## config.mk

```make
export PLATFORM = asap7
export DESIGN_NAME = button_debounce
export DESIGN_NICKNAME = d
export VERILOG_FILES = /design/src/rtl/button_debounce.sv
export SDC_FILE = /design/constraint.sdc
export NUM_CORES = 1
export LEC_CHECK = 0
export BUFFER_PORTS_ARGS = -buffer_cell BUFx2_ASAP7_75t_R
export CELL_PAD_IN_SITES_DETAIL_PLACEMENT = 0
export CELL_PAD_IN_SITES_GLOBAL_PLACEMENT = 1
export CORE_MARGIN = 0.75
export CORE_UTILIZATION = 45
export CORNER = WC
export CTS_CLUSTER_DIAMETER = 30
export DETAILED_ROUTE_END_ITERATION = 16
export GPL_TIMING_DRIVEN = 0
export PLACE_DENSITY = 0.82
export SYNTH_ARGS = -nofsm -noshare
export SYNTH_HDL_FRONTEND = slang
export SYNTH_SLANG_ARGS = --single-unit
export TNS_END_PERCENT = 10
```

## constraint.sdc

```tcl
# times in ps, capacitances in fF
create_clock -name clk -period 610 [get_ports clk]
set_input_delay 183 -clock clk [delete_from_list [all_inputs] [get_ports clk]]
set_output_delay 183 -clock clk [all_outputs]
set_load 5 [all_outputs]
```

## src/rtl/button_debounce.sv

```systemverilog
`default_nettype none
// ============================================================================
// Module      : button_debounce
// Description : Multi-channel push-button conditioner. Each channel has a
//               2-flop synchronizer, an active-low to active-high inversion
//               and a stable-count debouncer. It produces a debounced level
//               and registered one-cycle press/release pulses.
//               Optional auto-repeat of press pulses while a button is held
//               is enabled by defining the macro BUTTON_AUTOREPEAT_EN.
// Revision    : 1.0 - initial release
// ============================================================================
module button_debounce #(
   parameter int NUM_BUTTONS     = 3,
   parameter int DEBOUNCE_CYCLES = 120_000,
   parameter int REPEAT_DELAY    = 6_000_000,
   parameter int REPEAT_PERIOD   = 1_200_000
) (
   input  logic                   clk,
   input  logic                   reset,
   input  logic [NUM_BUTTONS-1:0] button_i,
   output logic [NUM_BUTTONS-1:0] pressed_o,
   output logic [NUM_BUTTONS-1:0] press_o,
   output logic [NUM_BUTTONS-1:0] release_o
);

   localparam int               c_CNT_W    = $clog2(DEBOUNCE_CYCLES + 1);
   localparam logic [c_CNT_W-1:0] c_CNT_LAST = c_CNT_W'(DEBOUNCE_CYCLES - 1);

`ifdef BUTTON_AUTOREPEAT_EN
   localparam int               c_REP_MAX      = (REPEAT_DELAY > REPEAT_PERIOD) ?
                                                 REPEAT_DELAY : REPEAT_PERIOD;
   localparam int               c_REP_W        = $clog2(c_REP_MAX + 1);
   localparam logic [c_REP_W-1:0] c_REP_DLY_LAST = c_REP_W'(REPEAT_DELAY - 1);
   localparam logic [c_REP_W-1:0] c_REP_PER_LAST = c_REP_W'(REPEAT_PERIOD - 1);
`endif

   // Elaboration-time sanity hook; also keeps the repeat parameters referenced
   // when the auto-repeat feature is compiled out.
   if (DEBOUNCE_CYCLES < 1 || REPEAT_DELAY < 0 || REPEAT_PERIOD < 0) begin : g_illegal_params
   end

   for (genvar g = 0; g < NUM_BUTTONS; g++) begin : g_chan
      logic               sync_meta_q;
      logic               sync_n_q;
      logic [c_CNT_W-1:0] cnt_q,     cnt_d;
      logic               pressed_q, pressed_d;
      logic               press_q,   press_d;
      logic               release_q, release_d;
      logic               w_differs;
      logic               w_toggle;
      logic               w_repeat;

      // Two-flop synchronizer; the pad is inverted on entry so 0 means released
      always_ff @(posedge clk) begin
         if (reset) begin
            sync_meta_q <= 1'b0;
            sync_n_q    <= 1'b0;
         end else begin
            sync_meta_q <= ~button_i[g];
            sync_n_q    <= sync_meta_q;
         end
      end

      assign w_differs = sync_n_q ^ pressed_q;
      // The cycle the count would reach DEBOUNCE_CYCLES is the toggle cycle
      assign w_toggle  = w_differs && (cnt_q == c_CNT_LAST);

`ifdef BUTTON_AUTOREPEAT_EN
      logic [c_REP_W-1:0] rep_cnt_q,   rep_cnt_d;
      logic               rep_first_q, rep_first_d;

      // Repeat timer: initial delay after the press, then a fixed period
      always_comb begin
         rep_cnt_d   = rep_cnt_q;
         rep_first_d = rep_first_q;
         w_repeat    = 1'b0;
         if (!pressed_q || w_toggle) begin
            rep_cnt_d   = '0;
            rep_first_d = 1'b1;
         end else if (rep_cnt_q == (rep_first_q ? c_REP_DLY_LAST : c_REP_PER_LAST)) begin
            w_repeat    = 1'b1;
            rep_cnt_d   = '0;
            rep_first_d = 1'b0;
         end else begin
            rep_cnt_d   = rep_cnt_q + c_REP_W'(1);
         end
      end

      // Repeat timer state
      always_ff @(posedge clk) begin
         if (reset) begin
            rep_cnt_q   <= '0;
            rep_first_q <= 1'b1;
         end else begin
            rep_cnt_q   <= rep_cnt_d;
            rep_first_q <= rep_first_d;
         end
      end
`else
      assign w_repeat = 1'b0;
`endif

      // Debounce counter, debounced level and edge pulses next-state
      always_comb begin
         cnt_d = cnt_q;
         if (!w_differs || w_toggle) begin
            cnt_d = '0;
         end else begin
            cnt_d = cnt_q + c_CNT_W'(1);
         end
         pressed_d = pressed_q ^ w_toggle;
         press_d   = (w_toggle & ~pressed_q) | w_repeat;
         release_d = w_toggle & pressed_q;
      end

      // Debounce state and registered outputs
      always_ff @(posedge clk) begin
         if (reset) begin
            cnt_q     <= '0;
            pressed_q <= 1'b0;
            press_q   <= 1'b0;
            release_q <= 1'b0;
         end else begin
            cnt_q     <= cnt_d;
            pressed_q <= pressed_d;
            press_q   <= press_d;
            release_q <= release_d;
         end
      end

      assign pressed_o[g] = pressed_q;
      assign press_o[g]   = press_q;
      assign release_o[g] = release_q;
   end

endmodule
`default_nettype wire

```

==> metrics, run 1 <==
outcome finished, final reports clean; Initial DRC Count 83; M4 WL 48 um; Post-CTS Setup Inserts 0; post-synthesis compound-gate area fraction about 8.8%; simple-gate share of the synthesized area between 30% and 40%; CP arrival 320 ps; DRC 0; number of global-route vias before repair roughly 2,700; WP depth 3; area leader, netlist DFFHQNx1; placed cells ~420; first-pass GRT wire length 1170 um; largest family of logic cells by synthesized area simple AND/OR/NAND/NOR gates; hold_ws 66.3 ps; max-slew violations 0; YS warnings 1; FF+latch count, synth between 60 and 70; H-tree Lvls 3; HPWL after DPL around 490 um; Sink Count 66; Hold Path Class flip-flop to flip-flop; io pins 14; Setup crit end kind output pin; Worst-Skew Late Latency 97 ps; syn_area_per_cell approximately 0.14 um^2; worst-margin pin slew roughly 110 ps; Starting Density between 40% and 50%; largest cells by area after synthesis DFFHQNx1 43%, OAI21x1 5.7%, OR4x1 4.1%; drt wl/cell around 1.6 um; M2 WL 316 um; Setup Skew ~13 ps; Leakage between 0.6 and 0.7 uW; CTS clk-pin slew, worst paths between 50 and 60 ps; number of hold violations in the final report 0; cells on worst reg2reg path 6; period utilisation layout 82.4%; GRT overflow 0; Syn Inst Count ~330; maximum vdd drop ~1.2 mV; die width about 12 um; die area between 100 and 150 um^2; Die Span Y 11.5 um; largest net degree at the start of global routing 12; Core Area approximately 97 um^2; ANT cells 0; crit path time final between 500 and 600 ps; synth-to-layout area growth 10.4%; adder-cell area share of the yosys netlist 0%; Setup TNS Final 0 ps; Pwr Density 3470 nW/um^2; crit-path cells INVx1, BUFx2, BUFx2; FP Rows 36; share of cells above drive strength 1 33.7%; Slew Limit Headroom roughly 67%; CP delay by family, top buffers and inverters; M3 Wirelength around 310 um; gr usage total between 6 and 7%; RSZ-0062 raised after global routing false; hold_buf cts 0; clock buffer depth 2; Post-layout nets between 300 and 400; final WL between 600 and 700 um; Routability Congestion 0.524; register area share after synthesis 42.7%; Crit Path Max Fanout 4; port bufs 13; slowest stage delay, CP between 100 and 150 ps; Buf/Inv on CP 3; Slowest-stage cell, CP DFFHQNx1; Worst path most repeated cell BUFx2; Post-Syn Nets approximately 340; TritonCTS clock tree built; via count approximately 3,000; count of cell types in the netlist 29; Via density roughly 6.9; hold path depth 1; Max-cap violations 0; Max Fclk 1.99 GHz; clock root buffer master BUFx2; WS Path Type flip-flop to output pin; Yosys top cell area share a little over two fifths; CTS Buf Count 9; CP startpoint kind flip-flop; PostCTS Resize Cnt 0; Routed Antenna Nets 0; XOR/XNOR share of the synthesized area 5.33%; drt first pass iters 3; Synth Cell Area between 40 and 50 um^2; Finish-stage setup viols 0; WP data required about 430 ps; final core occ approximately half; Non-Filler Instances between 400 and 500
[where the power goes]
part	switching [uW]	leakage, uW	internal (uW)
clock	35.8	0.0269	32.6
combinational	1.68	0.440	1.23
sequential	0.417	0.167	100
total	37.9	0.634	134
[worst paths after layout]
path	to	slack, ps	from
worst max-delay path	pressed_o[2]	107	g_chan[2].pressed_q
worst min register to register	g_chan[2].sync_n_q	66	g_chan[2].sync_meta_q
worst max register to register	g_chan[1].cnt_q[14]	165	g_chan[1].cnt_q[0]
worst min-delay path	g_chan[2].sync_n_q	66	g_chan[2].sync_meta_q
[area by class of cell]
class / instances / area, um^2
Fill cell: 516 / 47.3
Buffer: 29 / 2.23
Inverter: 25 / 1.09
Clock buffer: 14 / 1.46
Multi-Input combinational cell: 213 / 22.5
Tap cell: 72 / 2.10
Sequential cell: 66 / 19.2
Timing Repair Buffer: 13 / 0.948
Clock inverter: 2 / 0.175
[state kept, by name (all words and copies together) (netlist names)]
register            count
g_chan.cnt_q           51
g_chan.press_q          3
g_chan.pressed_q        3
g_chan.release_q        3
g_chan.sync_meta_q      3
g_chan.sync_n_q         3
[cells in the mapped netlist (all sizes together)]
cell type and n:
INV 25, OAI21 22, XNOR2 7, OA21 2, OR2 18, NOR2 17
NAND3 2, AND4 25, OA31 1, AND2 6, OR4 19, AO21 3
DFFHQN 66, NOR3 4, NAND2 15, AND5 3, OA211 5, OR5 13
AND3 23, OAI22 1, OR3 19, BUF 29, XOR2 8
[logic make-up (layout without fill, tap and decap cells)]
kind of cell / after synthesis / in the layout
simple gates: 164 / 164
compound gates: 34 / 34
flops: 66 / 66
xor+xnor: 15 / 15
buf+inv: 54 / 83
[cell usage in the layout (no fill, tap or decap), drive strengths merged]
cell type,netlist,final
DFFHQN,66,66
BUF,29,56
INV,25,27
AND4,25,25
AND3,23,23
OAI21,22,22
OR3,19,19
OR4,19,19
OR2,18,18
NOR2,17,17
NAND2,15,15
OR5,13,13
XOR2,8,8
XNOR2,7,7
AND2,6,6
OA211,5,5
NOR3,4,4
AO21,3,3
AND5,3,3
NAND3,2,2
OA21,2,2
OA31,1,1
OAI22,1,1
[through the flow]
| stage | total power, uW | worst slack (ps) | area [um^2] |
|---|---|---|---|
| 2_1_floorplan | 108 | 192 | 45.1 |
| 3_3_place_gp | 109 | 152 | 48.1 |
| 3_5_place_dp | 109 | 151 | 48.1 |
| 4_1_cts | 174 | 102 | 49.8 |
| 5_1_grt | 178 | 88.4 | 49.8 |
| 6_report | 173 | 107 | 49.8 |
[metal layers]
| metal | vias up | part of all wire [%] | track usage, % |
|---|---|---|---|
| M4 | 14 | 7.0 | 1.94 |
| M7 | - | 0 | 0 |
| M2 | 1628 | 46 | 16.9 |
| M3 | 110 | 45 | 11.6 |
| M1 | 1221 | - | - |
| M6 | 0 | 0 | 0 |
| M5 | 0 | 1.9 | 2.26 |
Power figures use the tool's default switching activity.
==> inputs of run 2 (changes only) <==
- ABC_AREA: default -> 1
- clock period: 610 -> 478 ps (I/O delays scaled with it)
==> run 2 against run 1 <==
Sequential power increased by 28%. Register-to-register slack got worse by 100 ps. Die area increased by 27%. Design area increased by 29%. Critical path depth is the same. Critical path type unchanged. Critical endpoint unchanged. Clock skew is 6.1 ps lower. First-iteration DRC count shrank 46%. Global-route usage about the same. Non-clock buffer count is 3 lower. Worst hold slack lost 3.6 ps.
==> metrics, run 2 <==
M2 WL around 350 um; M3 usage between 10% and 20%; CP startpoint kind flip-flop; Buf/Inv on CP 3; Leakage 0.748 uW; crit path time final roughly 460 ps; Comb pwr share ~2.6%; final core occ 49.8%; Finish-stage setup viols 0; Core Area ~130 um^2; RSZ-0062 raised after global routing false; outcome finished, final reports clean; HPWL after DPL roughly 600 um; H-tree Lvls 3; M4 usage slightly above 2%; largest cells by area after synthesis DFFHQNx1 33%, NOR2x1 16%, NAND2x1 8.2%; Slew Limit Headroom between 40% and 50%; port bufs 12; die area between 150 and 200 um^2; Initial DRC Count 45; M3 Wirelength between 300 and 400 um; share of cells above drive strength 1 26.4%; Synth Cell Area roughly 60 um^2; hold_buf cts 0; Reg2Reg Capture Point g_chan[0].cnt_q[2]; number of global-route vias before repair between 3,000 and 4,000; design area about 64 um^2; io pins 14; slowest stage delay, CP roughly 110 ps; clock root buffer master BUFx4; YS warnings 1; fillcell total between 600 and 700; register area share after synthesis between 30% and 40%; Clock power frac a little over two fifths; max-slew violations 0; Setup TNS Final 0 ps; FF+latch count, synth 66; GRT overflow 0; switch share between 20 and 25%; WP data required around 330 ps; Worst-Skew Late Latency between 90 and 100 ps; Die Span Y 12.9 um; CP arrival about 310 ps; die width between 10 and 15 um; Post-Syn Nets between 400 and 500; worst-margin pin slew roughly 170 ps; max reg flops between 50 and 60; syn_area_per_cell between 0.1 and 0.15 um^2; fraction of registers with async set/reset 0%; Psw 54.2 uW; Routed Antenna Nets 0; commonest non-fill, non-tap cells in the layout 110 x NOR2x1, 66 x DFFHQNx1, 55 x NAND2x1; Most flops, register g_chan.cnt_q; Slowest-stage cell, CP DFFHQNx1; Int Pwr roughly 190 uW; number of hold violations in the final report 0; Post-layout nets approximately 480; final WL approximately 800 um; commonest non-fill, non-tap cell in the layout NOR2x1; area leader, netlist DFFHQNx1; Routability Congestion between 0.5 and 0.6; first-pass GRT wire length roughly 1400 um; Starting Density a little under half; DRC 0; Max Fclk between 2 and 2.5 GHz; TritonCTS clock tree built; Via density approximately 5.7; drt first pass iters 2; CTS Buf Count 9; crit-path cells INVx2, BUFx2, BUFx3; Worst R2R Start g_chan[0].cnt_q[11]; placed cell area about 62 um^2; worst hold endpoint g_chan[0].sync_meta_q; hold_ws 62.6 ps; M4 WL between 30 and 40 um; period utilisation layout 95.3%; Max-cap violations 0; synth-to-layout area growth 9.15%; Syn Inst Count approximately 450; synth cell count leaders 110 x NOR2x1, 66 x DFFHQNx1, 55 x NAND2x1; Primary FF master, synth DFFHQNx1; flop2flop setup slack around 62 ps; cells on worst reg2reg path 8; Tot Pwr 242 uW; Setup Skew 6.56 ps; maximum vdd drop between 1 and 1.5 mV; WS Path Type flip-flop to output pin; gr usage total ~6.6%; Crit Path Max Fanout 4; drt wl/cell approximately 1.4 um; via count roughly 3,200; WP depth 3; FP Rows 42; hold_sp button_i[0]; Sink Count 66; GR M2 Demand/Resource roughly 15%; hold path depth 2; CTS clk-pin slew, worst paths ~35 ps; Setup crit end kind output pin; most frequent cell after synthesis NOR2x1; largest net degree at the start of global routing 13; ANT cells 0; Pwr Density about 3800 nW/um^2; count of cell types in the netlist 27; Reg power frac ~54%; clock buffer depth 2; Yosys top cell area share about 33%; Top Usage Layer GRT M2; Hold Path Class input pin to flip-flop; CP delay by family, top buffers and inverters
-- run 2: cell types whose count changed in the layout (fill, tap and decap cells not counted), sizes merged, moves of 16 or more --
cell / change
NOR2: +108
NAND2: +43
NAND3: +26
AND4: -24
INV: +23
OR4: -19
AND3: -18
OR2: -17
OR3: -16
-- run 2: cell families (layout without fill, tap and decap cells) --
family / after synthesis / in the layout / synth area share [%]
AND/OR/NAND/NOR: 241 / 241 / 42.2
flip-flops: 66 / 66 / 32.6
buffers and inverters: 73 / 101 / 8.73
XOR/XNOR: 35 / 35 / 9.57
AO/OA/AOI/OAI: 38 / 38 / 6.82
-- run 2: worst register-to-register path: stages (launching register included) --
cell	delay, ps
DFFHQNx1	112
INVx1	40
NOR2x1	26
NAND2x1	32
NOR2x1	28
NAND2x1	21
OAI21x1	55
BUFx6f	60
NOR2x1	20
-- run 2: layout make-up --
cell class / instances / area (um^2) / share of cell area (%)
buffer: 27 / 2.96 / 4.60
clock buffer: 12 / 1.68 / 2.61
clock inverter: 4 / 0.350 / 0.544
inverter: 46 / 2.22 / 3.44
multi-input combinational: 314 / 34.6 / 53.7
sequential: 66 / 19.2 / 29.9
tap: 84 / 2.45 / 3.81
timing repair buffer: 12 / 0.889 / 1.38
-- run 2: routing by layer --
layer | up-vias | share of wire, %
M2 | 1693 | 44
M6 | 0 | 0
M7 | - | 0
M5 | 0 | 2.8
M3 | 68 | 48
M4 | 22 | 4.9
M1 | 1416 | -
-- run 2: worst max-delay path by stage --
stage | from | to | slack [ps]
3_3_place_gp | reset | g_chan[2].cnt_q[11] | 29
6_report | g_chan[2].pressed_q | pressed_o[2] | 22
2_1_floorplan | reset | g_chan[2].cnt_q[11] | 67
4_1_cts | g_chan[1].pressed_q | pressed_o[1] | 0.3
5_1_grt | g_chan[1].pressed_q | pressed_o[1] | 6
3_5_place_dp | reset | g_chan[2].cnt_q[11] | 27
-- run 2: repair_timing --
| action | CTS | global route |
|---|---|---|
| hold endpoints to repair | 0 | 0 |
| resized for setup | 1 | 2 |
| setup buffers | 0 | 0 |
| setup endpoints to repair | 1 | 2 |
-- run 2: power groups by stage --
stage / registers, uW / logic [uW] / clock network, uW
CTS: 129 / 6.41 / 109
global route: 129 / 6.66 / 113
detailed placement: 135 / 6.40 / 0
floorplan: 135 / 5.36 / 0
global placement: 135 / 6.36 / 0
finish: 129 / 6.33 / 106
-- run 2: metrics by stage --
| stage | worst slack [ps] | cells |
|---|---|---|
| floorplan | 66.5 | 453 |
| global placement | 29.3 | 549 |
| detailed placement | 27.0 | 549 |
| CTS | 0.316 | 565 |
| global route | 5.51 | 565 |
| finish | 22.3 | 565 |
==> inputs of run 3 (changes only) <==
- CTS_BUF_LIST: default -> BUFx8_ASAP7_75t_R BUFx16f_ASAP7_75t_R
==> run 3 against run 2 <==
Via count hardly changed. Critical path depth unchanged. Utilization grew 0.32 points. Power increased by 7.1%. Clock skew decreased by 2.2 ps. Highest routed layer unchanged. Register-to-register slack gained 5 ps. Critical path type unchanged.
==> metrics, run 3 (synthesized netlist as in run 2, its figures left out) <==
outcome finished, final reports clean; Via density roughly 5.7; hold_buf cts 0; Core Area 129 um^2; placed cells 549; Post-layout nets between 400 and 500; cells on worst reg2reg path 8; hold_sp g_chan[2].sync_meta_q; CTS clk-pin slew, worst paths 24 ps; crit path time final approximately 460 ps; first-pass GRT wire length roughly 1400 um; CP startpoint kind flip-flop; HPWL after DPL 607 um; die area about 170 um^2; gr usage total under 10%; Initial DRC Count 51; Non-Filler Instances between 500 and 600; Tot Pwr about 260 uW; hold path depth 1; Max Fclk about 2.2 GHz; TritonCTS clock tree built; WS Path Type flip-flop to output pin; Buf/Inv on CP 3; design area about 65 um^2; io pins 14; CTS Buf Count 9; largest net degree at the start of global routing 13; maximum vdd drop 1.53 mV; Routed Antenna Nets 0; clock buffer depth 2; Crit Path Max Fanout 4; share of cells above drive strength 1 26.0%; worst-margin pin slew roughly 170 ps; worst hold endpoint g_chan[2].sync_n_q; H-tree Lvls 3; Hold Path Class flip-flop to flip-flop; port bufs 12; drt wl/cell 1.40 um; WP data required 335 ps; drt first pass iters 2; FP Rows 42; GRT overflow 0; clock root buffer master BUFx8; Sink Count 66; synth-to-layout area growth 9.84%; final WL between 700 and 800 um; commonest non-fill, non-tap cells in the layout 110 x NOR2x1, 66 x DFFHQNx1, 55 x NAND2x1; PostCTS Resize Cnt 0; Setup Skew between 4 and 5 ps; max-slew violations 0; CP arrival between 300 and 400 ps; M4 WL approximately 40 um; Setup TNS Final 0 ps; number of hold violations in the final report 0; crit-path cells INVx1, BUFx2, BUFx2; flop2flop setup slack around 68 ps; number of global-route vias before repair ~3,200; hold_ws 69.7 ps; DRC 0; placed cell area between 60 and 70 um^2; via count 3,201; die width approximately 13 um; max reg flops slightly above 50; period utilisation layout between 90 and 100%; Setup crit end kind output pin; Most flops, register g_chan.cnt_q; M3 Wirelength between 300 and 400 um; Worst R2R Start g_chan[0].cnt_q[11]; slowest stage delay, CP roughly 100 ps; CP delay by family, top buffers and inverters; ANT cells 0; Worst-Skew Late Latency 76 ps; Post-CTS Setup Inserts 0; Leakage about 0.76 uW; Pwr Density approximately 4000 nW/um^2; commonest non-fill, non-tap cell in the layout NOR2x1; Slowest-stage cell, CP DFFHQNx1; Starting Density between 40% and 50%; RSZ-0062 raised after global routing false; Reg2Reg Capture Point g_chan[0].cnt_q[2]; Die Span Y 12.9 um; Slew Limit Headroom between 40% and 50%; M2 WL ~350 um; Worst path most repeated cell BUFx2; Max-cap violations 0; Finish-stage setup viols 0; Routability Congestion 0.513
==> run 3: final cells by class <==
class / count / area [um^2]
timing repair buffer: 12 / 0.875
clock buffer: 11 / 2.07
sequential: 66 / 19.2
buffer: 27 / 2.96
multi-input combinational: 314 / 34.6
clock inverter: 5 / 0.408
inverter: 46 / 2.19
fill: 688 / 64.4
tap: 84 / 2.45
==> run 3: worst reg2reg max path: stages, from the launching register on <==
cell and delay, ps:
DFFHQNx1 108, INVx1 40, NOR2x1 26, NAND2x1 32, NOR2x1 28, NAND2x1 21
OAI21x1 55, BUFx6f 60, NOR2x1 20
==> run 3: stage by stage <==
stage                     utilization, %  worst slack, ps
after floorplan                        -             66.5
after global placement              48.2             29.3
after detailed placement            48.2             27.0
after CTS                           50.1             11.5
after global routing                50.1             2.07
final                               50.1             16.0
==> run 3: where the power goes <==
group / switching, uW / total [uW] / internal (uW) / leakage (uW)
combinational: 3.68 / 6.32 / 2.09 / 0.542
clock: 52.3 / 123 / 70.3 / 0.0464
sequential: 0.506 / 130 / 129 / 0.167
==> run 3: worst max path at each step <==
stage | slack (ps) | cells after the start | start | endpoint
after floorplan | 67 | 6 | reset | g_chan[2].cnt_q[11]
final | 16 | 3 | g_chan[2].pressed_q | pressed_o[2]
after global routing | 2 | 3 | g_chan[2].pressed_q | pressed_o[2]
after CTS | 12 | 3 | g_chan[2].pressed_q | pressed_o[2]
after detailed placement | 27 | 6 | reset | g_chan[2].cnt_q[11]
after global placement | 29 | 6 | reset | g_chan[2].cnt_q[11]
==> run 3: metal layers <==
metal,global-route usage [%],up-vias,share of wire (%)
M1,-,1416,-
M2,14.7,1694,44
M3,12.7,71,48
M4,1.95,20,5.0
M5,2.88,0,2.8
M6,0,0,0
M7,0,-,0
